===== config.mk =====
export PLATFORM = ihp-sg13g2
export DESIGN_NAME = decomp_stage1_decoder
export DESIGN_NICKNAME = d
export VERILOG_FILES = /design/src/rtl/decomp_pkg.sv /design/src/rtl/code_classifier.sv /design/src/rtl/decomp_stage1_decoder.sv
export SDC_FILE = /design/constraint.sdc
export NUM_CORES = 1
export LEC_CHECK = 0
export ABC_CLOCK_PERIOD_IN_PS = 21400
export BUFFER_PORTS_ARGS = -buffer_cell sg13g2_buf_4
export CORE_MARGIN = 24
export CORE_UTILIZATION = 55
export DETAILED_ROUTE_END_ITERATION = 16
export PLACE_DENSITY_LB_ADDON = 0.15
export SYNTH_ARGS = -nofsm -noshare
export SYNTH_HDL_FRONTEND = slang
export SYNTH_SLANG_ARGS = --single-unit

===== constraint.sdc =====
create_clock -name clk_i -period 21.4 [get_ports clk_i]
set_input_delay 4.28 -clock clk_i [delete_from_list [all_inputs] [get_ports clk_i]]
set_output_delay 4.28 -clock clk_i [all_outputs]
set_load 0.005 [all_outputs]

===== src/rtl/decomp_pkg.sv =====
// rtl/decomp_pkg.sv - Shared types, code prefixes and field offsets for the Stage-1 code decoder.
// Optional feature macro used by the consumers of this package: DECOMP_ERR_CNT_EN.
package decomp_pkg;

  localparam int DICT_DEPTH = 16;
  localparam int IDX_W      = 4;
  localparam int WORD_W     = 32;
  localparam int CODE_W     = 34;
  localparam int ERR_CNT_W  = 16;

  typedef enum logic [2:0] {
    ZZZZ = 3'd0,
    LIT  = 3'd1,
    MMMM = 3'd2,
    MMXX = 3'd3,
    ZZZX = 3'd4,
    MMMX = 3'd5,
    RSVD = 3'd6
  } code_type_e;

  // Two-bit prefixes, then four-bit prefixes under the 2'b11 escape.
  localparam logic [1:0] PFX_ZZZZ = 2'b00;
  localparam logic [1:0] PFX_LIT  = 2'b01;
  localparam logic [1:0] PFX_MMMM = 2'b10;
  localparam logic [1:0] PFX_LONG = 2'b11;
  localparam logic [3:0] PFX_MMXX = 4'b1100;
  localparam logic [3:0] PFX_ZZZX = 4'b1101;
  localparam logic [3:0] PFX_MMMX = 4'b1110;
  localparam logic [3:0] PFX_RSVD = 4'b1111;

  localparam int LIT_LSB       = 0;
  localparam int MMMM_IDX_LSB  = 28;
  localparam int SHORT_IDX_LSB = 26;
  localparam int MMXX_HW_LSB   = 10;
  localparam int ZZZX_BYTE_LSB = 22;
  localparam int MMMX_BYTE_LSB = 18;

  // Code types whose decoded word enters the FIFO dictionary.
  function automatic logic updates_dict(input code_type_e t);
    return (t == LIT) || (t == MMXX) || (t == MMMX);
  endfunction

endpackage


===== src/rtl/code_classifier.sv =====
// rtl/code_classifier.sv - Combinational prefix decode of one MSB-aligned code into type and fields.
// Fields not belonging to the detected type are forced to zero so don't-care code bits never leak.
module code_classifier
  import decomp_pkg::*;
(
  input  logic [CODE_W-1:0] code,
  output code_type_e        code_type,
  output logic [IDX_W-1:0]  idx,
  output logic [7:0]        byte_val,
  output logic [15:0]       half_word,
  output logic [WORD_W-1:0] literal
);

  always_comb begin
    code_type = RSVD;
    idx       = '0;
    byte_val  = '0;
    half_word = '0;
    literal   = '0;
    case (code[CODE_W-1 -: 2])
      PFX_ZZZZ: code_type = ZZZZ;
      PFX_LIT: begin
        code_type = LIT;
        literal   = code[LIT_LSB +: WORD_W];
      end
      PFX_MMMM: begin
        code_type = MMMM;
        idx       = code[MMMM_IDX_LSB +: IDX_W];
      end
      PFX_LONG: begin
        case (code[CODE_W-1 -: 4])
          PFX_MMXX: begin
            code_type = MMXX;
            idx       = code[SHORT_IDX_LSB +: IDX_W];
            half_word = code[MMXX_HW_LSB +: 16];
          end
          PFX_ZZZX: begin
            code_type = ZZZX;
            byte_val  = code[ZZZX_BYTE_LSB +: 8];
          end
          PFX_MMMX: begin
            code_type = MMMX;
            idx       = code[SHORT_IDX_LSB +: IDX_W];
            byte_val  = code[MMMX_BYTE_LSB +: 8];
          end
          default: code_type = RSVD;
        endcase
      end
      default: code_type = RSVD;
    endcase
  end

endmodule


===== src/rtl/decomp_stage1_decoder.sv =====
// rtl/decomp_stage1_decoder.sv - Stage-1 decoder: rebuilds 32-bit words from codes with a 16-entry FIFO dictionary.
// Optional saturating reserved-code counter port err_cnt_o is built when DECOMP_ERR_CNT_EN is defined.
module decomp_stage1_decoder
  import decomp_pkg::*;
(
  input  logic                         clk_i,
  input  logic                         rst_i,
  input  logic                         code_valid_i,
  output logic                         code_ready_o,
  input  logic [CODE_W-1:0]            code_i,
  output logic                         word_valid_o,
  input  logic                         word_ready_i,
  output logic [WORD_W-1:0]            word_o,
  output logic                         err_o,
  output logic [DICT_DEPTH*WORD_W-1:0] dictionary_o
`ifdef DECOMP_ERR_CNT_EN
  ,
  output logic [ERR_CNT_W-1:0]         err_cnt_o
`endif
);

  code_type_e        code_type;
  logic [IDX_W-1:0]  idx;
  logic [7:0]        byte_val;
  logic [15:0]       half_word;
  logic [WORD_W-1:0] literal;

  logic [WORD_W-1:0] dict [DICT_DEPTH];
  logic [IDX_W-1:0]  wr_ptr;
  logic [WORD_W-1:0] dict_entry;
  logic [WORD_W-1:0] dec_word;
  logic              dec_err;
  logic              accept;

  code_classifier u_classifier (
    .code      (code_i),
    .code_type (code_type),
    .idx       (idx),
    .byte_val  (byte_val),
    .half_word (half_word),
    .literal   (literal)
  );

  assign code_ready_o = !word_valid_o || word_ready_i;
  assign accept       = code_valid_i && code_ready_o;

  // Lookup sees pre-update contents; a write to the same slot lands on this edge.
  assign dict_entry = dict[idx];

  always_comb begin
    dec_word = '0;
    dec_err  = 1'b0;
    case (code_type)
      ZZZZ:    dec_word = '0;
      LIT:     dec_word = literal;
      MMMM:    dec_word = dict_entry;
      MMXX:    dec_word = {dict_entry[31:16], half_word};
      ZZZX:    dec_word = {24'h0, byte_val};
      MMMX:    dec_word = {dict_entry[31:8], byte_val};
      default: dec_err  = 1'b1;
    endcase
  end

  always_ff @(posedge clk_i or posedge rst_i) begin
    if (rst_i) begin
      word_valid_o <= 1'b0;
      word_o       <= '0;
      err_o        <= 1'b0;
    end else if (accept) begin
      word_valid_o <= 1'b1;
      word_o       <= dec_word;
      err_o        <= dec_err;
    end else if (word_ready_i) begin
      word_valid_o <= 1'b0;
    end
  end

  always_ff @(posedge clk_i or posedge rst_i) begin
    if (rst_i) begin
      for (int k = 0; k < DICT_DEPTH; k++) begin
        dict[k] <= '0;
      end
      wr_ptr <= '0;
    end else if (accept && updates_dict(code_type)) begin
      dict[wr_ptr] <= dec_word;
      wr_ptr       <= wr_ptr + 1'b1;
    end
  end

  for (genvar g = 0; g < DICT_DEPTH; g++) begin : g_dict_mirror
    assign dictionary_o[g*WORD_W +: WORD_W] = dict[g];
  end

`ifdef DECOMP_ERR_CNT_EN
  logic [ERR_CNT_W-1:0] err_cnt;

  always_ff @(posedge clk_i or posedge rst_i) begin
    if (rst_i) begin
      err_cnt <= '0;
    end else if (accept && (code_type == RSVD) && (err_cnt != {ERR_CNT_W{1'b1}})) begin
      err_cnt <= err_cnt + 1'b1;
    end
  end

  assign err_cnt_o = err_cnt;
`endif

endmodule


==> results of run 1 <==
## routing by layer
| layer | vias to the layer above | wire length [microns] | GRT usage (%) |
|---|---|---|---|
| Metal1 | 13400 | - | - |
| Metal2 | 14000 | 81500 | 38.6 |
| Metal3 | 1836 | 73500 | 24.2 |
| Metal4 | 78 | 15100 | 1.74 |
| Metal5 | - | 771 | 0.0796 |
## path summary, 6_finish.rpt
| kind | from | endpoint | depth (start not counted) |
|---|---|---|---|
| hold / removal | dictionary_o[37] | dictionary_o[37] | 2 |
| setup reg to reg | word_valid_o | dictionary_o[118] | 9 |
| setup / recovery | word_ready_i | code_ready_o | 3 |
| max in group asynchronous | rst_i | dictionary_o[348] | 9 |
| min in group asynchronous | rst_i | dictionary_o[36] | 3 |
| hold reg to reg | dictionary_o[37] | dictionary_o[37] | 2 |
## worst min-delay path, stage by stage, from the launching register on
cell,delay [ns]
dfrbpq_1,0.19
nand2_1,0.04
o21ai_1,0.04
## Yosys cell counts, drive strengths merged
master | count | area (sq um)
buf | 395 | 5690
a221oi | 135 | 1960
and3 | 6 | 76.2
dfrbpq | 550 | 26900
nand2 | 114 | 838
nand3 | 82 | 744
a21oi | 369 | 3810
or3 | 16 | 203
xor2 | 2 | 29.0
or2 | 54 | 490
a22oi | 78 | 846
a21o | 72 | 914
o21ai | 374 | 3390
nand2b | 107 | 971
and4 | 2 | 29.0
and2 | 38 | 345
nor3 | 37 | 343
nand4 | 20 | 218
mux2 | 268 | 4860
nor2b | 21 | 205
nor2 | 310 | 2260
xnor2 | 1 | 14.5
inv | 162 | 887
nand3b | 5 | 63.5
nor4 | 19 | 207
mux4 | 8 | 305
## power by group
group	total (mW)	switching, mW	internal [mW]
registers	2.10	0.243	1.86
logic	0.961	0.436	0.524
clock network	0.983	0.324	0.658
## through the flow
stage                     std cells  instance area, sq um  power (mW)  worst slack [ns]  utilization, %
after floorplan                3245                 56700        2.50              7.68               -
after global placement         3939                 63100        3.04             12.54            62.0
after detailed placement       3939                 63100        3.07             12.54            62.0
after CTS                      4037                 67500        4.05             12.54            66.3
after global routing           4037                 67500        4.19             12.51            66.3
final                          4037                 67500        4.05             12.53            66.3
## cells in the final DEF (no fill, tap or decap), drive strengths merged, types with 20 or more instances in the layout
cell type  count
a21oi        369
buf         1186
or2           54
nand3         82
nand4         20
mux2         268
dfrbpq       550
a22oi         78
nand2        114
o21ai        374
nor2b         21
nor2         310
a221oi       135
a21o          72
and2          38
inv          163
nor3          37
nand2b       107
## cells by family after synthesis
logic type / after synthesis
xor gates and xnor gates: 3
and+or+nand+nor: 831
DFF: 550
muxes: 276
AOI/OAI and AO/OA: 1028
buffers and inverters: 557
## flip-flops by register name, indices dropped and copies added, names as in the netlist
| signal | cells |
|---|---|
| word_valid_o | 1 |
| err_o | 1 |
| word_o | 32 |
| wr_ptr | 4 |
| dictionary_o | 512 |
## cell type report
type                            count  area share, %
Clock inverter                      1         0.0108
Multi-Input combinational cell   2138           34.3
Clock buffer                       97           6.52
Sequential cell                   550           39.9
Timing Repair Buffer             1089           18.0
Inverter                          162           1.31
==> flow_summary.json, run 1 <==
{
  "status": "complete, but fails checks",
  "violations": "max-fanout violations",
  "cap_violations": 0,
  "drv_slew": 0,
  "htree_levels": 4,
  "hold_buffers": 0,
  "fin_nets": 4065,
  "synth_simple_gate_area_share_pct": 12.3,
  "synthXorXnorAreaFrac_pct": 0.0769,
  "synth_cells": 3245,
  "min_period_ns": 8.87,
  "die_h_microns": 369,
  "synth_compound_area_share_pct": 19.3,
  "arrival_ns": 4.59,
  "drt_first_pass_iters": 5,
  "ys.warnings.count": 1,
  "dieWidth_microns": 369,
  "syn_avg_cell_area_sq_um": 17.5,
  "drv_fanout": 1,
  "first_iter_violations": 2781,
  "hold_slack_ns": 0.305,
  "yosysSeqAreaShare_pct": 47.6,
  "ys_ff_latch": 550,
  "antenna_found_initial": 0,
  "tap_cells": 0,
  "clk_path_buf_depth": 3,
  "drive_above_1_share_pct": 19.3,
  "start_util_pct": 55.6,
  "hold_class": "register to register",
  "r2r_setup_slack_ns": 18.85,
  "std_cell_rows": 84,
  "postCtsSetupBuffers": 0,
  "vias": 29200,
  "multiInputGateArea_sq_mm": 0.0231,
  "syn2layout_area_growth_pct": 19.2,
  "antenna_cells": 0,
  "die_area_sq_mm": 0.136,
  "required_ns": 17.12,
  "clock_skew_ns": 0.0104,
  "ant_nets": 0,
  "numCtsBuffers": 86,
  "path_buf_inv": 2,
  "cpPeakStageDelay_ns": 0.14,
  "grt_usage_pct": 15.8,
  "grt_pass1_wl_microns": 241000,
  "leakagePower_nw": 2670,
  "clock_latency_ns": 0.34,
  "tightest_slew_ns": 0.707,
  "synth.distinct_cells": 36,
  "place_congestion": 0.610,
  "fmax_mhz": 113,
  "path_cells": "buf_4, nand2b_1, buf_4",
  "cts_tree": "done",
  "synth_comb_area_leader": "compound AO/OA/AOI/OAI gates",
  "ir_worst_vdd_mv": 1.84,
  "grt_pass1_vias": 27700,
  "crit_path_max_fanout": 4,
  "cts.repair.resized": 0,
  "drt-total-wl_microns": 171000,
  "setup-violations-final": 0,
  "grt_max_degree": 17,
  "crit_family": "buffers and inverters",
  "maxSlewHeadroom_pct": 71.8,
  "critPathCaptureType": "output port",
  "syn_nets": 3283,
  "seqCellArea_sq_mm": 0.0269,
  "core-area_sq_mm": 0.102,
  "gr-total-overflow": 0,
  "cp_slowest_cell": "nand2b_1",
  "place_hpwl_microns": 141000,
  "route.detailed.drc": 0,
  "via_per_inst": 7.24,
  "start_kind": "primary input",
  "hold_viol": 0,
  "rsz0062_at_grt": "no",
  "p_per_area_mw_per_mm2": 60.0,
  "crit_type": "primary input to output port",
  "root_buffer": "buf_16",
  "clock-sinks": 550,
  "ios": 585,
  "finalCritPeriodShare_pct": 41.5,
  "wl_per_cell_microns": 42.3,
  "cts.clk_slew.worst_paths_ns": 0.02,
  "placement.io_buffers": 584,
  "syn_area_sq_mm": 0.0567,
  "synth.area.mux_share_pct": 9.12,
  "cp_common_cell": "buf_4",
  "setup_tns_ns": 0,
  "num-fill-cells": 4892
}
(Power assumes the default switching activity.)
==> run 2, diff against run 1 <==
ABC_CLOCK_PERIOD_IN_PS = 8900   (was 21400)
clock period = 8.9 ns   (was 21.4 ns; I/O delays follow)
==> flow_summary.json, run 2 (same netlist as run 1, synthesis figures left out) <==
{
  "clock_latency_ns": 0.35,
  "required_ns": 9.12,
  "start_kind": "primary input",
  "place_congestion": 0.627,
  "drv_fanout": 1,
  "cap_violations": 0,
  "place_inst": 3946,
  "leakagePower_nw": 2680,
  "num-fill-cells": 4827,
  "cp_slowest_cell": "o21ai_1",
  "postCtsSetupBuffers": 0,
  "crit_path_max_fanout": 8,
  "metal2_length_microns": 83000,
  "vias": 29600,
  "tightest_slew_ns": 0.666,
  "hold_class": "register to register",
  "antenna_cells": 0,
  "numCtsBuffers": 86,
  "drive_above_1_share_pct": 19.3,
  "stdcell_count": 4044,
  "path_cells": "buf_4, buf_1, buf_1, buf_1, buf_1, buf_1, buf_1, buf_1, buf_1, a21oi_1, nor3_1, o21ai_1, o21ai_1, buf_1, mux2_1",
  "cpPeakStageDelay_ns": 0.34,
  "clock_skew_ns": 0.0255,
  "place_hpwl_microns": 143000,
  "wl_per_cell_microns": 43.4,
  "grt_max_degree": 17,
  "violations": "max-fanout violations",
  "hold_viol": 0,
  "placement.io_buffers": 584,
  "grt_pass1_wl_microns": 247000,
  "grt_usage_pct": 16.2,
  "wl_metal3_microns": 76600,
  "htree_levels": 4,
  "setup_tns_ns": 0,
  "setup-violations-final": 0,
  "drv_slew": 0,
  "p_per_area_mw_per_mm2": 145,
  "final_cell_mix": "buf_4, dfrbpq_1, buf_1, o21ai_1, nor2_1",
  "cts.repair.resized": 0,
  "crit_type": "primary input to register",
  "arrival_ns": 4.72,
  "first_iter_violations": 2693,
  "die_h_microns": 369,
  "r2r_setup_slack_ns": 6.46,
  "maxSlewHeadroom_pct": 73.4,
  "hold_slack_ns": 0.305,
  "dr_wl_metal4_microns": 15300,
  "fin_nets": 4072,
  "route.detailed.drc": 0,
  "layout_commonest_cell": "buf_4",
  "utilization_pct": 66.4,
  "root_buffer": "buf_16",
  "stdcell_area_sq_mm": 0.0676,
  "status": "complete, but fails checks",
  "grt_pass1_vias": 28200,
  "dpl-instance-area_sq_mm": 0.0632,
  "cts.clk_slew.worst_paths_ns": 0.02,
  "ios": 585,
  "ant_nets": 0,
  "dieWidth_microns": 369,
  "antenna_found_initial": 0,
  "rsz0062_at_grt": "no",
  "drt_first_pass_iters": 5,
  "largest_reg_flops": 512,
  "start_util_pct": 55.6,
  "syn2layout_area_growth_pct": 19.3,
  "clock-sinks": 550,
  "std_cell_rows": 84,
  "clk_path_buf_depth": 3,
  "crit_family": "buffers and inverters",
  "path_buf_inv": 10,
  "via_per_inst": 7.31,
  "critPathCaptureType": "register",
  "core-area_sq_mm": 0.102,
  "hold_buffers": 0,
  "die_area_sq_mm": 0.136,
  "gr-total-overflow": 0,
  "fmax_mhz": 223,
  "cts_tree": "done",
  "cp_common_cell": "buf_1",
  "min_period_ns": 4.49,
  "tap_cells": 0,
  "drt-total-wl_microns": 175000,
  "ir_worst_vdd_mv": 3.20,
  "finalCritPeriodShare_pct": 50.5
}
-- run 2: area by class of cell --
| class | count | area, sq um | area share, % |
|---|---|---|---|
| multi-input cells | 2138 | 23100 | 34.2 |
| flip-flops and latches | 550 | 26900 | 39.9 |
| repair buffers | 1096 | 12200 | 18.0 |
| clock inverters | 1 | 7.26 | 0.0107 |
| clock buffers | 97 | 4400 | 6.51 |
| inverters | 162 | 889 | 1.32 |
-- run 2: worst reg2reg max path: cells and delay by family (launching register included) --
family | cells | stage delay [ns]
mux | 1 | 0.21
buf+inv | 2 | 0.73
simple gates | 5 | 1.20
flops | 1 | 0.18
-- run 2: layer usage --
metal	global-route usage, %	vias to the layer above	part of all wire, %
Metal4	2.06	56	8.8
Metal2	39.0	14300	47
Metal3	25.2	1880	44
Metal1	-	13400	-
Metal5	0.0199	-	0.19
-- run 2: final timing paths --
check | start | endpoint | cells past startpoint
hold / removal | dictionary_o[133] | dictionary_o[133] | 2
hold reg to reg | dictionary_o[133] | dictionary_o[133] | 2
min in group asynchronous | rst_i | dictionary_o[34] | 2
setup / recovery | code_i[33] | dictionary_o[115] | 15
setup reg to reg | word_valid_o | dictionary_o[149] | 8
max in group asynchronous | rst_i | word_o[20] | 11
-- run 2: metrics by stage --
| step | power, mW | setup slack, ns |
|---|---|---|
| 4_1_cts | 9.76 | 4.53 |
| 2_1_floorplan | 5.94 | 2.27 |
| 5_1_grt | 10.1 | 4.34 |
| 6_report | 9.78 | 4.41 |
| 3_3_place_gp | 7.34 | 4.24 |
| 3_5_place_dp | 7.41 | 4.15 |
-- run 2: power by group --
part	total (mW)	switching, mW	internal (mW)
sequential	5.10	0.621	4.48
combinational	2.31	1.05	1.26
clock	2.37	0.785	1.58
==> run 3, diff against run 2 <==
ABC_CLOCK_PERIOD_IN_PS = 4200   (was 8900)
clock period = 4.2 ns   (was 8.9 ns; I/O delays follow)
==> flow_summary.json, run 3 (same netlist as run 1, synthesis figures left out) <==
{
  "place_congestion": 0.664,
  "clock-sinks": 550,
  "start_kind": "primary input",
  "leakagePower_nw": 2670,
  "r2r_setup_slack_ns": 1.91,
  "htree_levels": 4,
  "vias": 29600,
  "rsz0062_at_grt": "no",
  "fmax_mhz": 300,
  "clock_latency_ns": 0.34,
  "power_mw": 20.7,
  "drt-total-wl_microns": 174000,
  "crit_path_max_fanout": 8,
  "numCtsBuffers": 86,
  "timing.rr.end": "dictionary_o[394]",
  "startpoint": "code_i[32]",
  "maxSlewHeadroom_pct": 59.3,
  "crit_end": "dictionary_o[452]",
  "p_per_area_mw_per_mm2": 305,
  "dieWidth_microns": 369,
  "ir_worst_vdd_mv": 6.08,
  "utilization_pct": 66.6,
  "drt_first_pass_iters": 5,
  "status": "complete, but fails checks",
  "fin_ws_ns": 0.862,
  "via_per_inst": 7.27,
  "r2r_start": "word_valid_o",
  "root_buffer": "buf_16",
  "hold_class": "register to register",
  "cap_violations": 0,
  "antenna_cells": 0,
  "grt_max_degree": 17,
  "final_cell_mix": "buf_4, dfrbpq_1, buf_1, o21ai_1, nor2_1",
  "cts.repair.resized": 0,
  "postCtsSetupBuffers": 0,
  "cts.clk_slew.worst_paths_ns": 0.03,
  "dpl-instance-area_sq_mm": 0.0634,
  "cts_tree": "done",
  "crit_type": "primary input to register",
  "die_area_sq_mm": 0.136,
  "critPathCaptureType": "register",
  "stdcell_count": 4067,
  "dpl_worst_slack_ns": 0.632,
  "grt_pass1_vias": 28100,
  "arrival_ns": 3.53,
  "grt_pass1_wl_microns": 245000,
  "r2r_cells": 8,
  "start_util_pct": 55.6,
  "core-area_sq_mm": 0.102,
  "tap_cells": 0,
  "finalCritPeriodShare_pct": 79.5,
  "grt_usage_pct": 16.1,
  "wl_per_cell_microns": 42.7,
  "first_iter_violations": 2610,
  "layout_commonest_cell": "buf_4",
  "violations": "max-fanout violations",
  "setup_tns_ns": 0,
  "drv_fanout": 1,
  "stdcell_area_sq_mm": 0.0678,
  "hold_path.startpoint": "dictionary_o[224]",
  "place_inst": 3969,
  "setup-violations-final": 0,
  "ios": 585,
  "fin_nets": 4095,
  "hold_slack_ns": 0.307,
  "antenna_found_initial": 0,
  "hold_buffers": 0,
  "placement.io_buffers": 584,
  "clock_skew_ns": 0.0111,
  "largest_reg_flops": 512,
  "gr-total-overflow": 0,
  "route.detailed.drc": 0,
  "num-fill-cells": 4837,
  "hold_viol": 0,
  "die_h_microns": 369,
  "syn2layout_area_growth_pct": 19.7,
  "min_period_ns": 3.34,
  "std_cell_rows": 84,
  "place_hpwl_microns": 142000,
  "clk_path_buf_depth": 3,
  "drv_slew": 0,
  "ant_nets": 0,
  "tightest_slew_ns": 1.02,
  "drive_above_1_share_pct": 19.9,
  "required_ns": 4.40
}
==> run 3: critical path: stages <==
cell,delay (ns)
buf_4,0.07
buf_1,0.19
buf_2,0.19
nand2_2,0.09
nor2_2,0.16
buf_1,0.27
buf_1,0.22
buf_1,0.16
buf_1,0.17
buf_1,0.19
a221oi_1,0.07
o21ai_1,0.07
nand4_1,0.22
a21oi_1,0.20
buf_1,0.27
a21oi_1,0.14
==> run 3: layer usage <==
| metal | track usage, % | up-vias | wire (microns) |
|---|---|---|---|
| Metal5 | 0.0946 | - | 587 |
| Metal4 | 1.81 | 55 | 15500 |
| Metal3 | 24.7 | 1892 | 75600 |
| Metal2 | 39.1 | 14200 | 81900 |
| Metal1 | - | 13400 | - |
==> run 3: layout make-up <==
cell class | instances | area, sq um | area share [%]
Inverter | 162 | 893 | 1.32
Multi-Input combinational cell | 2138 | 23100 | 34.1
Sequential cell | 550 | 26900 | 39.7
Clock inverter | 1 | 7.26 | 0.0107
Clock buffer | 97 | 4400 | 6.49
Timing Repair Buffer | 1119 | 12400 | 18.3
==> run 3: how the worst min path moves through the flow <==
| stage | to | depth (start not counted) |
|---|---|---|
| 3_5_place_dp | dictionary_o[224] | 2 |
| 5_1_grt | word_o[10] | 2 |
| 4_1_cts | dictionary_o[224] | 2 |
| 3_3_place_gp | dictionary_o[129] | 2 |
| 6_report | dictionary_o[224] | 2 |
| 2_1_floorplan | dictionary_o[227] | 2 |
==> run 3: where the power goes <==
| group | switching, mW | internal, mW | total, mW |
|---|---|---|---|
| clock network | 1.66 | 3.35 | 5.01 |
| registers | 1.37 | 9.48 | 10.9 |
| logic | 2.15 | 2.67 | 4.82 |
| total | 5.17 | 15.5 | 20.7 |
